## src/rtl/adder_pkg.sv

```systemverilog
// Shared definitions for the adder4bit-based datapaths: nibble width and the
// sequencing FSM state encoding.
package adder_pkg;

    localparam int NIBBLE_W = 4;

    typedef enum logic [1:0] {
        IDLE = 2'd0,
        RUN  = 2'd1,
        DONE = 2'd2
    } state_t;

endpackage

```

## src/rtl/nibble_serial_adder_if.sv

```systemverilog
// Request/result bundle for nibble_serial_adder. With SIGNED_OVF_EN defined
// the signed-overflow flag ovf is part of the bundle.
interface nibble_serial_adder_if #(
    parameter int NIBBLES = 4
);
    import adder_pkg::*;

    localparam int W = NIBBLE_W * NIBBLES;

    logic         start;
    logic [W-1:0] a;
    logic [W-1:0] b;
    logic         cin;
    logic         busy;
    logic         done;
    logic [W-1:0] sum;
    logic         cout;
`ifdef SIGNED_OVF_EN
    logic         ovf;

    modport master (output start, a, b, cin, input busy, done, sum, cout, ovf);
    modport slave  (input start, a, b, cin, output busy, done, sum, cout, ovf);
`else
    modport master (output start, a, b, cin, input busy, done, sum, cout);
    modport slave  (input start, a, b, cin, output busy, done, sum, cout);
`endif

endinterface

```

## src/rtl/adder4bit.sv

```systemverilog
// Combinational 4-bit adder with carry in/out; the one shared adder slice.
module adder4bit
    import adder_pkg::*;
(
    input  logic [NIBBLE_W-1:0] in1,
    input  logic [NIBBLE_W-1:0] in2,
    input  logic                cin,
    output logic [NIBBLE_W-1:0] out,
    output logic                carry
);

    logic [NIBBLE_W:0] full;

    assign full  = {1'b0, in1} + {1'b0, in2} + {{NIBBLE_W{1'b0}}, cin};
    assign out   = full[NIBBLE_W-1:0];
    assign carry = full[NIBBLE_W];

endmodule

```

## src/rtl/nibble_serial_adder.sv

```systemverilog
// Adds two NIBBLES*4-bit operands one nibble per cycle through one adder4bit.
// Optional feature macro: SIGNED_OVF_EN (adds the signed-overflow flag ovf).
module nibble_serial_adder
    import adder_pkg::*;
#(
    parameter int NIBBLES = 4
)
(
    input  logic                   clk,
    input  logic                   reset,
    nibble_serial_adder_if.slave   bus
);

    localparam int W     = NIBBLE_W * NIBBLES;
    localparam int IDX_W = $clog2(NIBBLES);
    localparam logic [IDX_W-1:0] LAST = IDX_W'(NIBBLES - 1);

    state_t             state;
    logic [W-1:0]       a_sh;
    logic [W-1:0]       b_sh;
    logic [W-1:0]       s_sh;
    logic               c_reg;
    logic [IDX_W-1:0]   idx;
    logic [NIBBLE_W-1:0] nib_sum;
    logic               nib_c;
    logic [W-1:0]       s_next;
`ifdef SIGNED_OVF_EN
    logic               a_msb;
    logic               b_msb;
`endif

    adder4bit u_adder4bit (
        .in1   (a_sh[NIBBLE_W-1:0]),
        .in2   (b_sh[NIBBLE_W-1:0]),
        .cin   (c_reg),
        .out   (nib_sum),
        .carry (nib_c)
    );

    // Result nibbles enter at the top so nibble 0 lands at the bottom after the last step.
    assign s_next = {nib_sum, s_sh[W-1:NIBBLE_W]};

    always_ff @(posedge clk) begin
        if (reset) begin
            state    <= IDLE;
            a_sh     <= '0;
            b_sh     <= '0;
            s_sh     <= '0;
            c_reg    <= 1'b0;
            idx      <= '0;
            bus.busy <= 1'b0;
            bus.done <= 1'b0;
            bus.sum  <= '0;
            bus.cout <= 1'b0;
`ifdef SIGNED_OVF_EN
            a_msb    <= 1'b0;
            b_msb    <= 1'b0;
            bus.ovf  <= 1'b0;
`endif
        end else begin
            case (state)
                IDLE, DONE: begin
                    bus.done <= 1'b0;
                    if (bus.start) begin
                        a_sh     <= bus.a;
                        b_sh     <= bus.b;
                        c_reg    <= bus.cin;
                        idx      <= '0;
                        bus.busy <= 1'b1;
                        state    <= RUN;
`ifdef SIGNED_OVF_EN
                        a_msb    <= bus.a[W-1];
                        b_msb    <= bus.b[W-1];
`endif
                    end else begin
                        bus.busy <= 1'b0;
                        state    <= IDLE;
                    end
                end
                RUN: begin
                    a_sh  <= a_sh >> NIBBLE_W;
                    b_sh  <= b_sh >> NIBBLE_W;
                    s_sh  <= s_next;
                    c_reg <= nib_c;
                    if (idx == LAST) begin
                        idx      <= '0;
                        bus.sum  <= s_next;
                        bus.cout <= nib_c;
                        bus.done <= 1'b1;
                        bus.busy <= 1'b0;
                        state    <= DONE;
`ifdef SIGNED_OVF_EN
                        bus.ovf  <= (a_msb == b_msb) && (nib_sum[NIBBLE_W-1] != a_msb);
`endif
                    end else begin
                        idx <= idx + 1'b1;
                    end
                end
                default: begin
                    bus.busy <= 1'b0;
                    bus.done <= 1'b0;
                    state    <= IDLE;
                end
            endcase
        end
    end

endmodule

```

## src/flat_wrapper.sv

```systemverilog
// flat-port wrapper written by rule: the top's interface ports become plain ports
module nibble_serial_adder_flat import adder_pkg::*;
#(
    parameter int NIBBLES = 4
)
  (clk, reset, bus_start, bus_a, bus_b, bus_cin, bus_busy, bus_done, bus_sum, bus_cout);
  nibble_serial_adder_if #(.NIBBLES(NIBBLES)) bus_i ();
  input  logic clk;
  input  logic reset;
  input wire logic [$bits(bus_i.start)-1:0] bus_start;
  input wire logic [$bits(bus_i.a)-1:0] bus_a;
  input wire logic [$bits(bus_i.b)-1:0] bus_b;
  input wire logic [$bits(bus_i.cin)-1:0] bus_cin;
  output wire logic [$bits(bus_i.busy)-1:0] bus_busy;
  output wire logic [$bits(bus_i.done)-1:0] bus_done;
  output wire logic [$bits(bus_i.sum)-1:0] bus_sum;
  output wire logic [$bits(bus_i.cout)-1:0] bus_cout;
  assign bus_i.start = bus_start;
  assign bus_i.a = bus_a;
  assign bus_i.b = bus_b;
  assign bus_i.cin = bus_cin;
  assign bus_busy = bus_i.busy;
  assign bus_done = bus_i.done;
  assign bus_sum = bus_i.sum;
  assign bus_cout = bus_i.cout;
  nibble_serial_adder #(.NIBBLES(NIBBLES)) u_core (.clk(clk), .reset(reset), .bus(bus_i));
endmodule
```

## config.mk

```make
export PLATFORM = ihp-sg13g2
export DESIGN_NAME = nibble_serial_adder_flat
export DESIGN_NICKNAME = d
export VERILOG_FILES = /design/src/rtl/adder_pkg.sv /design/src/rtl/nibble_serial_adder_if.sv /design/src/rtl/adder4bit.sv /design/src/rtl/nibble_serial_adder.sv /design/src/flat_wrapper.sv
export SDC_FILE = /design/constraint.sdc
export NUM_CORES = 1
export LEC_CHECK = 0
export BUFFER_PORTS_ARGS = -buffer_cell sg13g2_buf_2
export CAP_MARGIN = 20
export CORE_UTILIZATION = 35
export DETAILED_ROUTE_END_ITERATION = 7
export GPL_TIMING_DRIVEN = 0
export PLACE_DENSITY_LB_ADDON = 0.2
export SKIP_LAST_GASP = 1
export SLEW_MARGIN = 20
export SYNTH_ARGS = -nofsm -noshare
export SYNTH_HDL_FRONTEND = slang
export SYNTH_HIERARCHICAL = 1
export SYNTH_SLANG_ARGS = --single-unit
```

## constraint.sdc

```tcl
create_clock -name clk -period 1.2 [get_ports clk]
set_input_delay 0.06 -clock clk [delete_from_list [all_inputs] [get_ports clk]]
set_output_delay 0.06 -clock clk [all_outputs]
set_load 0.1 [all_outputs]
```

==> results of run 1 <==
layer usage:
metal / up-vias / track usage / part of all wire
Metal1: 1628 / - / -
Metal2: 1296 / 0.174 / 0.57
Metal3: 32 / 0.0986 / 0.42
Metal4: 0 / 0 / 0.012
Metal5: - / 0 / 0
synthesized netlist by cell type (2+ instances only):
master,number
a21oi_1,46
a21oi_2,22
buf_1,6
buf_16,3
buf_2,8
buf_8,9
dfrbpq_1,67
inv_1,52
mux2_1,26
nand2_1,34
nand2b_1,4
nand3_1,26
nor2_1,4
nor2_2,2
nor2b_2,2
nor3_1,2
o21ai_1,43
xnor2_1,6
xor2_1,2
how the worst min path moves through the flow:
| stage | endpoint | cells past startpoint | startpoint | slack, ns |
|---|---|---|---|---|
| floorplan | u_core/a_sh[12] | 2 | bus_a[12] | 0.17 |
| global placement | u_core/b_sh[14] | 3 | bus_b[14] | 0.23 |
| detailed placement | u_core/b_sh[12] | 3 | bus_b[12] | 0.24 |
| CTS | u_core/a_sh[0] | 4 | bus_a[0] | 0.005 |
| global route | u_core/a_sh[0] | 4 | bus_a[0] | 0.02 |
| finish | u_core/a_sh[0] | 4 | bus_a[0] | 0.01 |
tightest hold or removal path, stage by stage:
cell     delay (ns)
buf_2          0.06
inv_1          0.04
mux2_1         0.10
a21oi_1        0.05
layout make-up:
type                       instances  share of cell area
inverter                          53              0.0336
buffer                            27              0.0555
tie                               67              0.0563
timing repair buffer             112               0.142
clock inverter                    13             0.00820
sequential                        67               0.380
multi-input combinational        226               0.279
clock buffer                      17              0.0454
stage by stage:
stage	hold slack, ns	setup slack [ns]	total power, mW
after floorplan	0.166	0.0375	3.67
after global placement	0.233	0.148	3.81
after detailed placement	0.235	-0.118	3.85
after CTS	0.00517	0.00784	5.62
after global routing	0.0151	-0.0141	5.81
final	0.0146	0.0589	5.58
cell families after synthesis:
| logic type | after synthesis | share of synthesized area |
|---|---|---|
| AND/OR/NAND/NOR | 80 | 0.105 |
| XOR/XNOR | 8 | 0.0180 |
| buffers and inverters | 80 | 0.119 |
| other | 1 | 0.00112 |
| AO/OA/AOI/OAI | 112 | 0.176 |
| multiplexers | 26 | 0.0730 |
| flip-flops | 67 | 0.508 |
repair_timing:
item / in CTS / in global routing
pin swaps: 1 / 2
setup buffers: 0 / 0
hold endpoints to repair: 35 / 0
endpoints found under the setup margin: 49 / 34
hold buffers: 32 / 0
gates resized for setup: 5 / 10
power by group through the flow:
| stage | sequential [mW] | clock [mW] | combinational, mW |
|---|---|---|---|
| finish | 3.23 | 1.69 | 0.665 |
| global route | 3.24 | 1.85 | 0.729 |
| CTS | 3.23 | 1.73 | 0.659 |
| detailed placement | 3.26 | 0 | 0.590 |
| global placement | 3.26 | 0 | 0.552 |
| floorplan | 3.25 | 0 | 0.419 |
layout by cell type (no fill, tap or decap), types with 2 or more instances in the layout:
cell type / instances
a21oi_1: 46
a21oi_2: 22
buf_1: 19
buf_16: 3
buf_2: 75
buf_4: 2
buf_8: 25
dfrbpq_1: 66
dlygate4sd3_1: 32
inv_1: 65
mux2_1: 26
nand2_1: 34
nand2b_1: 4
nand3_1: 26
nor2_1: 4
nor2_2: 2
nor2b_2: 2
nor3_1: 2
o21ai_1: 43
tiehi: 67
xnor2_1: 6
xor2_1: 2
==> results.yml, run 1 <==
placement:
  globalplace.congestion: 0.481
  placed_area_um2: 7620
  placed_cells: 520
  dp_hpwl_mm: 10.2
  portBuffers: 53
detailed_routing:
  dr_wl_metal4_um: 153
  wirelength_metal2_mm: 7.51
  first_iter_violations: 159
  drt_wl_total_mm: 13.2
  vias: 2956
  dr.pass1.iters: 4
  ant_nets: 0
  route.metal3.wl_mm: 5.59
  wl_per_cell_um: 22.8
  viasPerCell: 5.08
  drc: 0
grt:
  grt.overflow.total: 0
  grt_pass1_wl_mm: 21.2
  grt_pass1_vias: 3197
  track_usage: 0.0660
  antenna_found_initial: 0
  grt_start_max_net_pins: 17
synth:
  yosys.area.top_type: "dfrbpq_1"
  synth_top_area_frac: 0.508
  synthTopCellsByArea: "dfrbpq_1, mux2_1, a21oi_1"
  ys_types: 29
  ys_seq_area_frac: 0.508
  syn_avg_cell_area_um2: 17.3
  ys_warn_count: 5
  ys_dominant_reg_cell: "dfrbpq_1"
  syn_area_um2: 6460
  syn_inst: 374
  ys_seq_elements: 67
sta:
  tightest_slew_ns: 0.220
  final-setup-viol-count: 0
  fin_tns_setup_ns: 0
  rsz0062_at_grt: "yes"
  drv_fanout: 1
  slew_violations: 0
  clock.fmax_mhz: 876
  fin_crit_ns: 1.14
  hold_violations: 0
  maxSlewHeadroom: 0.912
  clock_skew_ns: 0.00728
  period_share: 0.951
worst_setup_path:
  crit_slowest_cell: "dfrbpq_1"
  arrival_ns: 1.33
  crit_path_max_fanout: 8
  worstSetupPathType: "register to register"
  crit_end: "u_core/bus.sum[8]"
  worstPathRequired_ns: 1.39
  cpLargestDelayFamily: "buffers and inverters"
  max_stage_delay_ns: 0.24
  cp-startpoint: "u_core/idx[0]"
  start_kind: "register"
  reg2regPathDepth: 7
  endpoint_kind: "register"
  r2r-end: "u_core/bus.sum[8]"
  crit_chain: "and2_1 -> buf_2 -> buf_2 -> buf_8 -> buf_2 -> nand3_1 -> a21oi_1"
  path_buf_inv: 4
  cp_common_cell: "buf_2"
  worst-path-stages: 7
  reg2reg_slack_ns: 0.06
  r2r_start: "u_core/idx[0]"
job:
  drv_cap: 0
status:
  status: "complete, but fails checks"
  violations: "max-fanout violations"
floorplan:
  initial_core_util: 0.361
  die-area_um2: 29200
  core_um2: 17900
  die-width_um: 171
  die_y_um: 171
  nWellTaps: 0
  io_pins: 55
  rows: 35
power:
  ir_worst_vdd_uv: 9750
  p_leak_nw: 631
  combPwrFrac: 0.119
  seqPwrFrac: 0.579
  powerDensity_nw_per_um2: 646
  power.switching_mw: 1.04
  power.clock.fraction: 0.302
  switching_share: 0.186
  p_int_mw: 4.54
final_layout:
  drive_above_1_share: 0.232
  diodes: 0
  reg_top3: "u_core/a_sh: 16 flops, u_core/b_sh: 16 flops, u_core/bus.sum: 16 flops"
  regArea_um2: 3280
  finish.utilization: 0.482
  fin_nets: 607
  final_cell_area_um2: 8630
  syn_to_final_growth_pct: 33.5
  multiInputGateArea_um2: 2410
  fin_cells: 582
  fillers: 1074
cts:
  clk_pin_slew_worst_paths_ns: 0.03
  clock_latency_ns: 0.33
  cts_buffers: 17
  htreeDepth: 4
  clk_path_buf_depth: 2
  cts_tree: "built"
  cts_sinks: 67
  ctsRootBufferMaster: "buf_4"
worst_hold_path:
  min_path_type: "primary input to register"
Power figures use the tool's default switching activity.
==> run 2: changes to the inputs <==
--- a/config.mk
+++ b/config.mk
@@ -7,12 +7,13 @@
 export LEC_CHECK = 0
 export BUFFER_PORTS_ARGS = -buffer_cell sg13g2_buf_2
 export CAP_MARGIN = 20
+export CELL_PAD_IN_SITES_DETAIL_PLACEMENT = 0
+export CELL_PAD_IN_SITES_GLOBAL_PLACEMENT = 1
 export CORE_UTILIZATION = 35
 export DETAILED_ROUTE_END_ITERATION = 7
 export GPL_TIMING_DRIVEN = 0
 export PLACE_DENSITY_LB_ADDON = 0.2
 export SKIP_LAST_GASP = 1
-export SLEW_MARGIN = 20
 export SYNTH_ARGS = -nofsm -noshare
 export SYNTH_HDL_FRONTEND = slang
 export SYNTH_HIERARCHICAL = 1
==> results.yml, run 2 (synthesis results as in run 1) <==
floorplan:
  die-area_um2: 29200
  die_y_um: 171
  core_um2: 17900
  die-width_um: 171
  rows: 35
  initial_core_util: 0.361
  io_pins: 55
  nWellTaps: 0
cts:
  ctsRootBufferMaster: "buf_4"
  cts_buffers: 17
  htreeDepth: 4
  clock_latency_ns: 0.33
  cts_sinks: 67
  cts_setup_buffers: 0
  clk_path_buf_depth: 2
  cts_tree: "built"
  clk_pin_slew_worst_paths_ns: 0.03
detailed_routing:
  vias: 2966
  wirelength_metal2_mm: 7.03
  dr_wl_metal4_um: 88
  dr.pass1.iters: 4
  first_iter_violations: 87
  viasPerCell: 5.08
  route.metal3.wl_mm: 6.21
  ant_nets: 0
  drc: 0
  drt_wl_total_mm: 13.3
  wl_per_cell_um: 22.8
final_layout:
  reg_top3: "u_core/a_sh: 16 flops, u_core/b_sh: 16 flops, u_core/bus.sum: 16 flops"
  drive_above_1_share: 0.231
  mostFrequentLayoutCells: "buf_2, tiehi, inv_1, dfrbpq_1, a21oi_1"
  fillers: 1115
  multiInputGateArea_um2: 2410
  diodes: 0
  regArea_um2: 3290
  layout_commonest_cell: "buf_2"
  fin_nets: 609
  syn_to_final_growth_pct: 34.0
  finish.utilization: 0.484
worst_setup_path:
  max_stage_delay_ns: 0.23
  cpLargestDelayFamily: "buffers and inverters"
  crit_chain: "nand2b_1 -> buf_8 -> buf_2 -> buf_8 -> buf_2 -> o21ai_1 -> a21oi_1"
  path_buf_inv: 4
  worstPathRequired_ns: 1.41
  crit_slowest_cell: "dfrbpq_2"
  worstSetupPathType: "register to register"
  crit_path_max_fanout: 8
  endpoint_kind: "register"
  reg2reg_slack_ns: 0.07
  arrival_ns: 1.34
  start_kind: "register"
power:
  power.clock.fraction: 0.304
  p_leak_nw: 621
  seqPwrFrac: 0.578
  powerDensity_nw_per_um2: 645
  finalPower_mw: 5.59
  switching_share: 0.187
  combPwrFrac: 0.119
  power.switching_mw: 1.05
  p_int_mw: 4.54
  ir_worst_vdd_uv: 7700
placement:
  portBuffers: 53
  globalplace.congestion: 0.487
  dp_hpwl_mm: 10.3
sta:
  period_share: 0.941
  clock_skew_ns: 0.00412
  rsz0062_at_grt: "yes"
  final-setup-viol-count: 0
  fin_crit_ns: 1.13
  tightest_slew_ns: 0.235
  drv_fanout: 1
  holdWs_ns: 0.00981
  slew_violations: 0
  maxSlewHeadroom: 0.906
  clock.fmax_mhz: 886
  hold_violations: 0
grt:
  grt_start_max_net_pins: 17
  antenna_found_initial: 0
  grt_pass1_vias: 3352
  grt.overflow.total: 0
  grt_pass1_wl_mm: 21.4
  track_usage: 0.0662
status:
  violations: "max-fanout violations"
  status: "complete, but fails checks"
job:
  drv_cap: 0
worst_hold_path:
  min_path_type: "primary input to register"
run 2: changes by cell type in the layout (fill, tap and decap cells not counted):
cell	delta
buf_1	+1
dfrbpq_1	-1
dlygate4sd3_1	+2
buf_2	-1
dfrbpq_2	+1
run 2: layer usage:
layer / share of wire / GRT usage
Metal5: 0 / 0
Metal4: 0.0066 / 0
Metal3: 0.47 / 0.111
Metal2: 0.53 / 0.158
run 2: stage by stage:
step	TNS, ns	setup WS, ns	cell area, µm²	std cells
after floorplan	0	0.0375	6940	440
after global placement	0	0.126	7420	493
after detailed placement	-4.33	-0.148	7620	520
after CTS	0	0.00459	8620	582
after global routing	-0.0161	-0.0161	8670	584
final	0	0.0708	8670	584
run 2: repair_timing:
action                                  in CTS  in global routing
hold buffers                                32                  2
gates resized for setup                      6                  9
endpoints found under the hold margin       39                  2
pin swaps                                    0                  2
endpoints found under the setup margin      50                 34
run 2: final timing paths:
kind	startpoint	end	depth (start not counted)
worst max-delay path	u_core/state[0]	u_core/bus.sum[12]	7
worst min-delay path	bus_a[6]	u_core/a_sh[6]	4
worst max register to register	u_core/state[0]	u_core/bus.sum[12]	7
worst min register to register	u_core/s_sh[4]	u_core/s_sh[4]	2
run 2: power groups by stage:
stage / Sequential (mW) / Combinational [mW] / Clock (mW)
after CTS: 3.23 / 0.660 / 1.74
after global routing: 3.24 / 0.737 / 1.86
after detailed placement: 3.26 / 0.592 / 0
final: 3.23 / 0.664 / 1.70
after global placement: 3.26 / 0.558 / 0
after floorplan: 3.25 / 0.419 / 0
run 2: worst min-delay path, cell delays in order:
cell,delay (ns)
buf_2,0.06
inv_1,0.03
mux2_1,0.10
a21oi_2,0.06
run 2: layout make-up:
type | count | area share
clock inverter | 13 | 0.00817
inverter | 53 | 0.0335
timing repair buffer | 114 | 0.145
multi-input combinational | 226 | 0.278
clock buffer | 17 | 0.0452
sequential | 67 | 0.379
buffer | 27 | 0.0553
tie | 67 | 0.0561
